**config.mk**
```make
export PLATFORM = ihp-sg13g2
export DESIGN_NAME = synthesijer_op_issue32
export DESIGN_NICKNAME = d
export VERILOG_FILES = /design/src/rtl/synthesijer_op_issue32_pkg.sv /design/src/rtl/synthesijer_op_issue32.sv
export SDC_FILE = /design/constraint.sdc
export NUM_CORES = 1
export LEC_CHECK = 0
export BUFFER_PORTS_ARGS = -buffer_cell sg13g2_buf_2
export CORE_MARGIN = 18
export CORE_UTILIZATION = 45
export DETAILED_ROUTE_END_ITERATION = 16
export PLACE_DENSITY = 0.87
export SYNTH_ARGS = -nofsm -noshare
export SYNTH_HDL_FRONTEND = slang
export SYNTH_SLANG_ARGS = --single-unit
```
**constraint.sdc**
```tcl
create_clock -name clk -period 2.8 [get_ports clk]
set_input_delay 0.56 -clock clk [delete_from_list [all_inputs] [get_ports clk]]
set_output_delay 0.56 -clock clk [all_outputs]
set_load 0.01 [all_outputs]
```
**src/rtl/synthesijer_op_issue32_pkg.sv**
```systemverilog
// Shared definitions for the operator issue/capture stage.
// Contents: FSM state encoding, datapath width, default counter width.
// Imported by synthesijer_op_issue32.
package synthesijer_op_issue32_pkg;

  localparam int DATA_W        = 32;
  localparam int CNT_W_DEFAULT = 16;

  typedef enum logic [1:0] {
    IDLE  = 2'd0,
    ISSUE = 2'd1,
    WAIT  = 2'd2,
    HOLD  = 2'd3
  } state_t;

endpackage

```
**src/rtl/synthesijer_op_issue32.sv**
```systemverilog
// Single-slot issue/capture stage in front of a 32-bit two-operand operator.
// Latency: response 2+MIN_LATENCY cycles after accept (operator valid permitting);
//   a stalled operator yields an error response after TIMEOUT WAIT cycles.
// Backpressure: one op in flight; the response is held until resp_ready, and
//   req_ready follows resp_ready in HOLD so the slot can be refilled on the same edge.
// Ports: clk/reset (async, active-high); req_* operand handshake in;
//   op_a/op_b/op_nd to operator, op_result/op_valid from operator;
//   resp_data/resp_err/resp_valid/resp_ready response handshake out.
module synthesijer_op_issue32
  import synthesijer_op_issue32_pkg::*;
#(
  parameter int MIN_LATENCY = 0,
  parameter int TIMEOUT     = 0,
  parameter int CNT_W       = CNT_W_DEFAULT
) (
  input  logic              clk,
  input  logic              reset,
  input  logic [DATA_W-1:0] req_a,
  input  logic [DATA_W-1:0] req_b,
  input  logic              req_valid,
  output logic              req_ready,
  output logic [DATA_W-1:0] op_a,
  output logic [DATA_W-1:0] op_b,
  output logic              op_nd,
  input  logic [DATA_W-1:0] op_result,
  input  logic              op_valid,
  output logic [DATA_W-1:0] resp_data,
  output logic              resp_err,
  output logic              resp_valid,
  input  logic              resp_ready
);

  localparam logic [CNT_W-1:0] LAT_INIT = CNT_W'(MIN_LATENCY);
  // Value of to_cnt on the last permitted WAIT cycle; only meaningful when TO_EN.
  localparam logic [CNT_W-1:0] TO_LAST  = CNT_W'(TIMEOUT - 1);
  localparam bit               TO_EN    = (TIMEOUT != 0);

  state_t             state_q, state_d;
  logic [DATA_W-1:0]  op_a_q, op_a_d;
  logic [DATA_W-1:0]  op_b_q, op_b_d;
  logic               op_nd_q, op_nd_d;
  logic [DATA_W-1:0]  resp_data_q, resp_data_d;
  logic               resp_err_q, resp_err_d;
  logic               resp_valid_q, resp_valid_d;
  logic [CNT_W-1:0]   lat_cnt_q, lat_cnt_d;
  logic [CNT_W-1:0]   to_cnt_q, to_cnt_d;
  logic               capture;

  // Ready in HOLD depends on the consumer so a new op can enter as the old
  // response leaves.
  assign req_ready = (state_q == IDLE) || ((state_q == HOLD) && resp_ready);

  // op_valid only counts once the minimum latency has elapsed.
  assign capture = (state_q == WAIT) && (lat_cnt_q == '0) && op_valid;

  always_comb begin
    state_d      = state_q;
    op_a_d       = op_a_q;
    op_b_d       = op_b_q;
    op_nd_d      = 1'b0;
    resp_data_d  = resp_data_q;
    resp_err_d   = resp_err_q;
    resp_valid_d = resp_valid_q;
    lat_cnt_d    = lat_cnt_q;
    to_cnt_d     = to_cnt_q;

    case (state_q)
      IDLE: begin
        if (req_valid) begin
          op_a_d  = req_a;
          op_b_d  = req_b;
          op_nd_d = 1'b1;
          state_d = ISSUE;
        end
      end
      ISSUE: begin
        lat_cnt_d = LAT_INIT;
        to_cnt_d  = '0;
        state_d   = WAIT;
      end
      WAIT: begin
        to_cnt_d = to_cnt_q + CNT_W'(1);
        if (lat_cnt_q != '0) begin
          lat_cnt_d = lat_cnt_q - CNT_W'(1);
        end
        // Capture is tested first so it wins over a coincident timeout.
        if (capture) begin
          resp_data_d  = op_result;
          resp_err_d   = 1'b0;
          resp_valid_d = 1'b1;
          state_d      = HOLD;
        end else if (TO_EN && (to_cnt_q == TO_LAST)) begin
          resp_data_d  = '0;
          resp_err_d   = 1'b1;
          resp_valid_d = 1'b1;
          state_d      = HOLD;
        end
      end
      HOLD: begin
        if (resp_ready) begin
          resp_valid_d = 1'b0;
          if (req_valid) begin
            op_a_d  = req_a;
            op_b_d  = req_b;
            op_nd_d = 1'b1;
            state_d = ISSUE;
          end else begin
            state_d = IDLE;
          end
        end
      end
      default: state_d = IDLE;
    endcase
  end

  always_ff @(posedge clk or posedge reset) begin
    if (reset) begin
      state_q      <= IDLE;
      op_a_q       <= '0;
      op_b_q       <= '0;
      op_nd_q      <= 1'b0;
      resp_data_q  <= '0;
      resp_err_q   <= 1'b0;
      resp_valid_q <= 1'b0;
      lat_cnt_q    <= '0;
      to_cnt_q     <= '0;
    end else begin
      state_q      <= state_d;
      op_a_q       <= op_a_d;
      op_b_q       <= op_b_d;
      op_nd_q      <= op_nd_d;
      resp_data_q  <= resp_data_d;
      resp_err_q   <= resp_err_d;
      resp_valid_q <= resp_valid_d;
      lat_cnt_q    <= lat_cnt_d;
      to_cnt_q     <= to_cnt_d;
    end
  end

  assign op_a       = op_a_q;
  assign op_b       = op_b_q;
  assign op_nd      = op_nd_q;
  assign resp_data  = resp_data_q;
  assign resp_err   = resp_err_q;
  assign resp_valid = resp_valid_q;

endmodule
```
==> impl_metrics.json, run 1 <==
{
  "status": "complete, but fails checks",
  "violations": "fanout limit",
  "drv_cap": 0,
  "yosysSeqAreaShare": 0.650,
  "startpoint_type": "flop",
  "drtIter0Drc": 162,
  "routed-wl-metal3_mm": 8.63,
  "initial_core_util": 0.463,
  "syn_avg_cell_area_um2": 26.3,
  "cp_max_fo": 8,
  "vias": 3547,
  "slew_viol_final": 0,
  "dr_wl_metal4_um": 194,
  "postCtsSetupBuffers": 0,
  "slowest_stage": "nor4_2",
  "area_growth_pct": 39.2,
  "whs_ps": 301,
  "wl_metal2_mm": 10.6,
  "synth_top_area_cell": "dfrbpq_1",
  "dp_cells": 556,
  "chipHeight_um": 175,
  "post_drt_via_cell_ratio": 5.75,
  "drv_fanout": 1,
  "finalSetupViolations": 0,
  "finalHoldViolCount": 0,
  "cp-endpoint": "resp_data[16]",
  "setup_slack_ps": 869,
  "pin_count": 201,
  "ctsLongestPathBuffers": 3,
  "dieArea_mm2": 0.0307,
  "synth_top_area_share": 0.650,
  "overflow": 0,
  "cts_inserted_buffers": 49,
  "power_frac_clock": 0.314,
  "tns_ps": 0,
  "gp_congestion": 0.603,
  "first_pass_iters": 6,
  "finalNonFillerCells": 617,
  "max_freq_ghz": 0.518,
  "dpl_worst_slack_ps": 885,
  "p_int_mw": 5.88,
  "cts.hold.buffers_added": 0,
  "rsz0062_at_grt": "no",
  "die_w_um": 175,
  "p_seq_frac": 0.464,
  "max-vdd-ir-drop_v": 0.00790,
  "fillers": 868,
  "yosysUniqueCellTypes": 30,
  "io_buffers": 199,
  "critPathCaptureType": "flop",
  "synth_area_leaders": "dfrbpq_1 (65%), mux2_1 (20%), o21ai_1 (2.3%), buf_16 (1.6%), and2_1 (1.0%)",
  "critPathMaxStageDelay_ps": 400,
  "ys_warn_count": 1,
  "antenna_found_initial": 0,
  "clock_latency_ps": 360,
  "synth_cells": 332,
  "wirelength_mm": 19.4,
  "ys_ff_latch": 116,
  "r2r_cells": 6,
  "ant_nets": 0,
  "combPwrFrac": 0.222,
  "core_area_mm2": 0.0189,
  "cts_root_buf": "buf_8",
  "crit_type": "reg2reg",
  "htreeDepth": 5,
  "worstHoldPathType": "reg2reg",
  "grt.total_usage": 0.0852,
  "path_cells": "nor2b_1 > nand3_1 > nor4_2 > buf_2 > buf_1 > mux2_1",
  "leakage_nw": 536,
  "path_clk_slew_ps": 20,
  "tapCellCount": 0,
  "finClkSkew_ps": 4.36,
  "arrival_ps": 2170,
  "wl_per_cell_um": 31.5,
  "grt_pass1_vias": 3941,
  "drive_above_1_share": 0.426,
  "rows": 36,
  "dp_hpwl_mm": 15.2,
  "slew_headroom": 0.823,
  "fin_crit_sh": 0.690,
  "grt_pass1_wl_mm": 29.0,
  "cts_resized": 0,
  "tightest_slew_ps": 445,
  "cts_tree": "built",
  "rr_startpoint": "state_q[1]",
  "pwr_density_cell_mw_per_mm2": 617,
  "syn_area_mm2": 0.00874,
  "switching_share": 0.216,
  "grt_start_max_net_pins": 17,
  "crit_start": "state_q[1]",
  "critPathRequiredTime_ps": 3040,
  "syn_nets": 433,
  "rrSetupSlack_ps": 870,
  "diodes": 0,
  "clkSinkCount": 116,
  "num-nets-final": 708,
  "timing.rr.end": "resp_data[16]",
  "drc_errors": 0,
  "min_period_ps": 1930,
  "p_switching_mw": 1.62
}
-- power by group through the flow --
| stage | Clock, mW | Combinational, mW | Sequential [mW] |
|---|---|---|---|
| 5_1_grt | 2.48 | 1.79 | 3.55 |
| 3_3_place_gp | 0 | 1.64 | 3.48 |
| 3_5_place_dp | 0 | 1.69 | 3.49 |
| 2_1_floorplan | 0 | 0.822 | 3.59 |
| 4_1_cts | 2.38 | 1.69 | 3.49 |
| 6_report | 2.36 | 1.66 | 3.48 |
-- worst min-delay path by stage --
stage,from,end,slack [ps],cells after the start
detailed placement,lat_cnt_q[15],lat_cnt_q[15],290,2
CTS,lat_cnt_q[15],lat_cnt_q[15],300,2
floorplan,lat_cnt_q[15],lat_cnt_q[15],270,2
global placement,lat_cnt_q[15],lat_cnt_q[15],280,2
finish,lat_cnt_q[15],lat_cnt_q[15],300,2
global route,lat_cnt_q[15],lat_cnt_q[15],320,2
-- cell usage in the layout (no fill, tap or decap), drive strengths merged --
cell type and n:
a21o 3, a21oi 3, a22oi 1, and2 10
and3 2, buf 288, dfrbpq 116, inv 16
mux2 98, nand2 9, nand2b 8, nand3 9
nand3b 4, nand4 2, nor2 6, nor2b 2
nor3 3, nor4 6, o21ai 22, or3 5
or4 3, tielo 1
-- sequential cells by signal, summed over array words and instances (netlist names) --
signal,count
resp_valid,1
op_b,32
op_a,32
resp_data,32
lat_cnt_q,16
op_nd,1
state_q,2
-- final cells by class --
type	instances	area (um2)	area share
inverter	4	21.8	0.00179
clock inverter	12	65.3	0.00537
tie	1	7.26	0.000597
clock buffer	49	1500	0.124
multi-input combinational	196	2780	0.228
timing repair buffer	239	2100	0.173
sequential	116	5680	0.467
-- metal layers --
metal | GRT usage | vias up | part of all wire
Metal1 | - | 1831 | -
Metal2 | 0.216 | 1672 | 0.55
Metal3 | 0.135 | 44 | 0.44
Metal4 | 0 | 0 | 0.010
Metal5 | 0 | - | 0
-- Yosys cell counts (all sizes together) --
cell type / instances
a21o: 3
and2: 10
a22oi: 1
buf: 15
nand4: 2
mux2: 98
or4: 3
nand2b: 8
nor2b: 2
nor2: 6
tielo: 1
inv: 4
nor4: 6
o21ai: 22
and3: 2
nand3: 9
nand3b: 4
or3: 5
a21oi: 3
nand2: 9
dfrbpq: 116
nor3: 3
-- critical path, delay by kind of cell, from the launching register on --
family | cells | cell delay [ps]
buf+inv | 2 | 460
flops | 1 | 200
mux | 1 | 220
simple gates | 3 | 910
-- kinds of logic after synthesis --
kind of cell,Yosys count,synth area share
DFF,116,0.650
muxes,98,0.204
buffers and inverters,19,0.0309
other,1,0.000831
and+or+nand+nor,69,0.0818
AOI/OAI and AO/OA,29,0.0316
-- stage by stage --
step | instance area (um2) | util | total power [mW]
floorplan | 8740 | - | 4.41
global placement | 10600 | 0.561 | 5.12
detailed placement | 10600 | 0.561 | 5.19
CTS | 12200 | 0.644 | 7.56
global route | 12200 | 0.644 | 7.81
finish | 12200 | 0.644 | 7.50
No activity file was read; power rests on OpenSTA's default activity.
==> run 2: changes to the inputs <==
- clock period: 2.8 -> 1.6 ns (I/O delays scaled with it)
==> impl_metrics.json, run 2 (synthesized netlist as in run 1, its figures left out) <==
{
  "chipHeight_um": 175,
  "violations": "fanout limit",
  "cts_tree": "built",
  "min_period_ps": 1400,
  "path_clk_slew_ps": 30,
  "timing.rr.end": "resp_data[29]",
  "initial_core_util": 0.463,
  "cts_resized": 0,
  "dp_hpwl_mm": 15.1,
  "io_buffers": 199,
  "critPathCaptureType": "flop",
  "whs_ps": 147,
  "overflow": 0,
  "drtIter0Drc": 159,
  "wl_per_cell_um": 30.6,
  "drc_errors": 0,
  "finalHoldViolCount": 0,
  "path_buf_inv": 2,
  "clock_latency_ps": 360,
  "cp_max_fo": 7,
  "finClkSkew_ps": 15.2,
  "tns_ps": 0,
  "pin_count": 201,
  "rrSetupSlack_ps": 200,
  "diodes": 0,
  "dpl_worst_slack_ps": 206,
  "drv_fanout": 1,
  "whs_path_depth": 2,
  "grt_pass1_vias": 3914,
  "leakage_nw": 534,
  "tightest_slew_ps": 351,
  "slew_viol_final": 0,
  "htreeDepth": 5,
  "fin_crit_sh": 0.876,
  "most-common-layout-cells": "buf_2 (203), dfrbpq_1 (116), mux2_1 (94), buf_1 (40), buf_8 (35)",
  "power_mw": 13.2,
  "rows": 36,
  "stdcell_area_mm2": 0.0123,
  "vias": 3531,
  "hold_end": "resp_data[25]",
  "cts_root_buf": "buf_8",
  "startpoint_type": "flop",
  "post_drt_via_cell_ratio": 5.65,
  "worst-path-stages": 6,
  "num-nets-final": 716,
  "cts.hold.buffers_added": 0,
  "area_growth_pct": 40.4,
  "final_core_util": 0.650,
  "arrival_ps": 1630,
  "status": "complete, but fails checks",
  "rr_startpoint": "lat_cnt_q[4]",
  "min_from": "op_result[25]",
  "cts_inserted_buffers": 49,
  "ctsLongestPathBuffers": 3,
  "drive_above_1_share": 0.429,
  "slowest_stage": "dfrbpq_1",
  "drv_cap": 0,
  "wirelength_mm": 19.1,
  "finalNonFillerCells": 625,
  "dieArea_mm2": 0.0307,
  "critPathRequiredTime_ps": 1830,
  "worstHoldPathType": "in2reg",
  "core_area_mm2": 0.0189,
  "r2r_cells": 6,
  "pwr_density_cell_mw_per_mm2": 1070,
  "setup_slack_ps": 198,
  "path_cells": "nor2_1 > nand3_1 > nor4_2 > buf_8 > buf_1 > mux2_1",
  "grt.total_usage": 0.0841,
  "crit_type": "reg2reg",
  "postCtsSetupBuffers": 0,
  "rsz0062_at_grt": "no",
  "post_dp_cell_area_mm2": 0.0107,
  "layout_commonest_cell": "buf_2",
  "antenna_found_initial": 0,
  "finalSetupViolations": 0,
  "grt_start_max_net_pins": 17,
  "ant_nets": 0,
  "max_freq_ghz": 0.713,
  "gp_congestion": 0.586,
  "clkSinkCount": 116,
  "slew_headroom": 0.860,
  "critical-path-top-delay-family": "simple AND/OR/NAND/NOR gates",
  "die_w_um": 175,
  "critPathMaxStageDelay_ps": 210,
  "max-vdd-ir-drop_v": 0.00844,
  "dp_cells": 564,
  "tapCellCount": 0,
  "grt_pass1_wl_mm": 29.1,
  "first_pass_iters": 4
}
-- run 2: cell types whose count changed in the layout (fill, tap and decap cells not counted) --
cell   previous run  this run
buf_1            36        40
buf_4             0         2
buf_8            33        35
inv_1            16        15
inv_2             0         1
-- run 2: worst max path at each step --
| stage | end | slack (ps) | startpoint |
|---|---|---|---|
| final | resp_data[29] | 200 | lat_cnt_q[4] |
| after detailed placement | op_a[22] | 210 | resp_ready |
| after floorplan | lat_cnt_q[0] | 60 | reset |
| after global placement | op_a[30] | 240 | resp_ready |
| after CTS | resp_data[27] | 200 | lat_cnt_q[8] |
| after global routing | resp_data[27] | 80 | state_q[1] |
-- run 2: per-layer routing --
metal	routed length, um	vias to the layer above	GRT usage	share of wire
Metal4	175	0	0	0.0092
Metal3	8580	40	0.134	0.45
Metal5	0	-	0	0
Metal1	-	1857	-	-
Metal2	10400	1634	0.212	0.54
-- run 2: report_power, final --
group	internal, mW	switching [mW]
clock	2.98	1.13
sequential	5.65	0.439
combinational	1.70	1.25
total	10.3	2.82
-- run 2: final cells by class --
| type | count | area [um2] |
|---|---|---|
| fill | 852 | 6610 |
| clock inverter | 12 | 65.3 |
| inverter | 4 | 23.6 |
| tie | 1 | 7.26 |
| timing repair buffer | 247 | 2210 |
| multi-input combinational | 196 | 2780 |
| sequential | 116 | 5680 |
| clock buffer | 49 | 1500 |
==> run 3: changes to the inputs <==
- CORE_UTILIZATION: 45 -> 50
- PLACE_DENSITY: 0.87 -> 0.91
- clock period: 1.6 -> 1.3 ns (I/O delays scaled with it)
==> impl_metrics.json, run 3 (synthesized netlist as in run 1, its figures left out) <==
{
  "cp_max_fo": 5,
  "max-vdd-ir-drop_v": 0.0171,
  "drtIter0Drc": 176,
  "routed-wl-metal3_mm": 8.26,
  "post_drt_via_cell_ratio": 5.75,
  "slew_viol_final": 0,
  "finalHoldViolCount": 0,
  "rsz0062_at_grt": "yes",
  "critPathRequiredTime_ps": 1040,
  "pwr_density_cell_mw_per_mm2": 1200,
  "antenna_found_initial": 0,
  "initial_core_util": 0.517,
  "cts_tree": "built",
  "cts_root_buf": "buf_4",
  "grt_pass1_wl_mm": 28.6,
  "io_buffers": 199,
  "worstHoldPathType": "in2reg",
  "tapCellCount": 0,
  "final_core_util": 0.701,
  "violations": "fanout limit",
  "most-common-layout-cells": "buf_2 (206), dfrbpq_1 (113), mux2_1 (94), buf_1 (50), buf_4 (38)",
  "status": "complete, but fails checks",
  "startpoint_type": "flop",
  "htreeDepth": 5,
  "dieArea_mm2": 0.0283,
  "chipHeight_um": 168,
  "vias": 3699,
  "rrSetupSlack_ps": 30,
  "dp_hpwl_mm": 15.2,
  "wl_metal2_mm": 10.8,
  "cts_inserted_buffers": 49,
  "gp_congestion": 0.590,
  "wl_per_cell_um": 30.2,
  "finalSetupViolations": 0,
  "fin_crit_sh": 0.990,
  "first_pass_iters": 4,
  "min_period_ps": 1290,
  "dr_wl_metal4_um": 363,
  "layout_commonest_cell": "buf_2",
  "regArea_mm2": 0.00569,
  "ctsLongestPathBuffers": 3,
  "pin_count": 201,
  "leakage_nw": 429,
  "drv_cap": 0,
  "clock_latency_ps": 410,
  "drc_errors": 0,
  "crit_type": "reg2out",
  "fillers": 682,
  "area_growth_pct": 35.6,
  "die_w_um": 168,
  "rows": 34,
  "stdcell_area_mm2": 0.0118,
  "path_clk_slew_ps": 40,
  "core_area_mm2": 0.0169,
  "grt.total_usage": 0.0899,
  "grt_start_max_net_pins": 17,
  "cts.hold.buffers_added": 0,
  "wirelength_mm": 19.4,
  "arrival_ps": 1030,
  "slew_headroom": 0.908,
  "finClkSkew_ps": 10.3,
  "drv_fanout": 1,
  "grt_pass1_vias": 3974,
  "diodes": 0,
  "post_dp_cell_area_mm2": 0.0108,
  "num-nets-final": 734,
  "tightest_slew_ps": 229,
  "ant_nets": 0,
  "whs_ps": 38.2,
  "max_freq_ghz": 0.777,
  "drive_above_1_share": 0.437,
  "power_mw": 14.2,
  "overflow": 0,
  "clkSinkCount": 116,
  "critPathCaptureType": "primary output",
  "multi_input_area_mm2": 0.00278
}
run 3: cell count changes in the layout (fill, tap and decap cells not counted), sizes merged:
cell  previous run  this run
buf            296       314
run 3: through the flow:
stage                     TNS, ps  worst slack, ps  std cells
final                           0             12.4        643
after global routing         -220            -63.7        643
after CTS                       0            0.362        635
after detailed placement     -756             -108        573
after global placement          0             34.9        571
after floorplan                 0             97.8        332
run 3: metal layers:
metal   up-vias  share of wire  global-route usage
Metal2     1709           0.56               0.233
Metal1     1899              -                   -
Metal5        -        0.00072                   0
Metal3       89           0.43               0.138
Metal4        2          0.019                   0
run 3: cell type report:
class	instances	share of cell area
sequential	116	0.480
multi-input combinational	196	0.235
timing repair buffer	265	0.204
clock buffer	49	0.0723
clock inverter	12	0.00551
inverter	4	0.00230
tie	1	0.000613
run 3: worst paths after layout:
| check | to | start | depth (start not counted) |
|---|---|---|---|
| worst max-delay path | req_ready | state_q[1] | 3 |
| worst min-delay path | op_a[26] | req_a[26] | 2 |
| worst max register to register | resp_data[18] | lat_cnt_q[2] | 6 |
| worst min register to register | resp_data[15] | resp_data[15] | 1 |
| max in group asynchronous | op_a[5] | reset | 4 |
| min in group asynchronous | resp_data[17] | reset | 3 |
run 3: where the power goes:
| group | switching (mW) | internal [mW] |
|---|---|---|
| Sequential | 0.540 | 6.95 |
| Combinational | 1.61 | 2.20 |
| Clock | 1.06 | 1.85 |
| Total | 3.21 | 11.0 |
run 3: critical path, stage by stage (launching register included):
cell and delay [ps]:
dfrbpq_2 210, nand3_1 120, o21ai_1 130, buf_2 150
run 3: repair_timing:
| action | in CTS | in global routing |
|---|---|---|
| setup endpoints to repair | 24 | 44 |
| pin swaps | 3 | 4 |
| resized for setup | 2 | 10 |
| setup buffers | 2 | 8 |
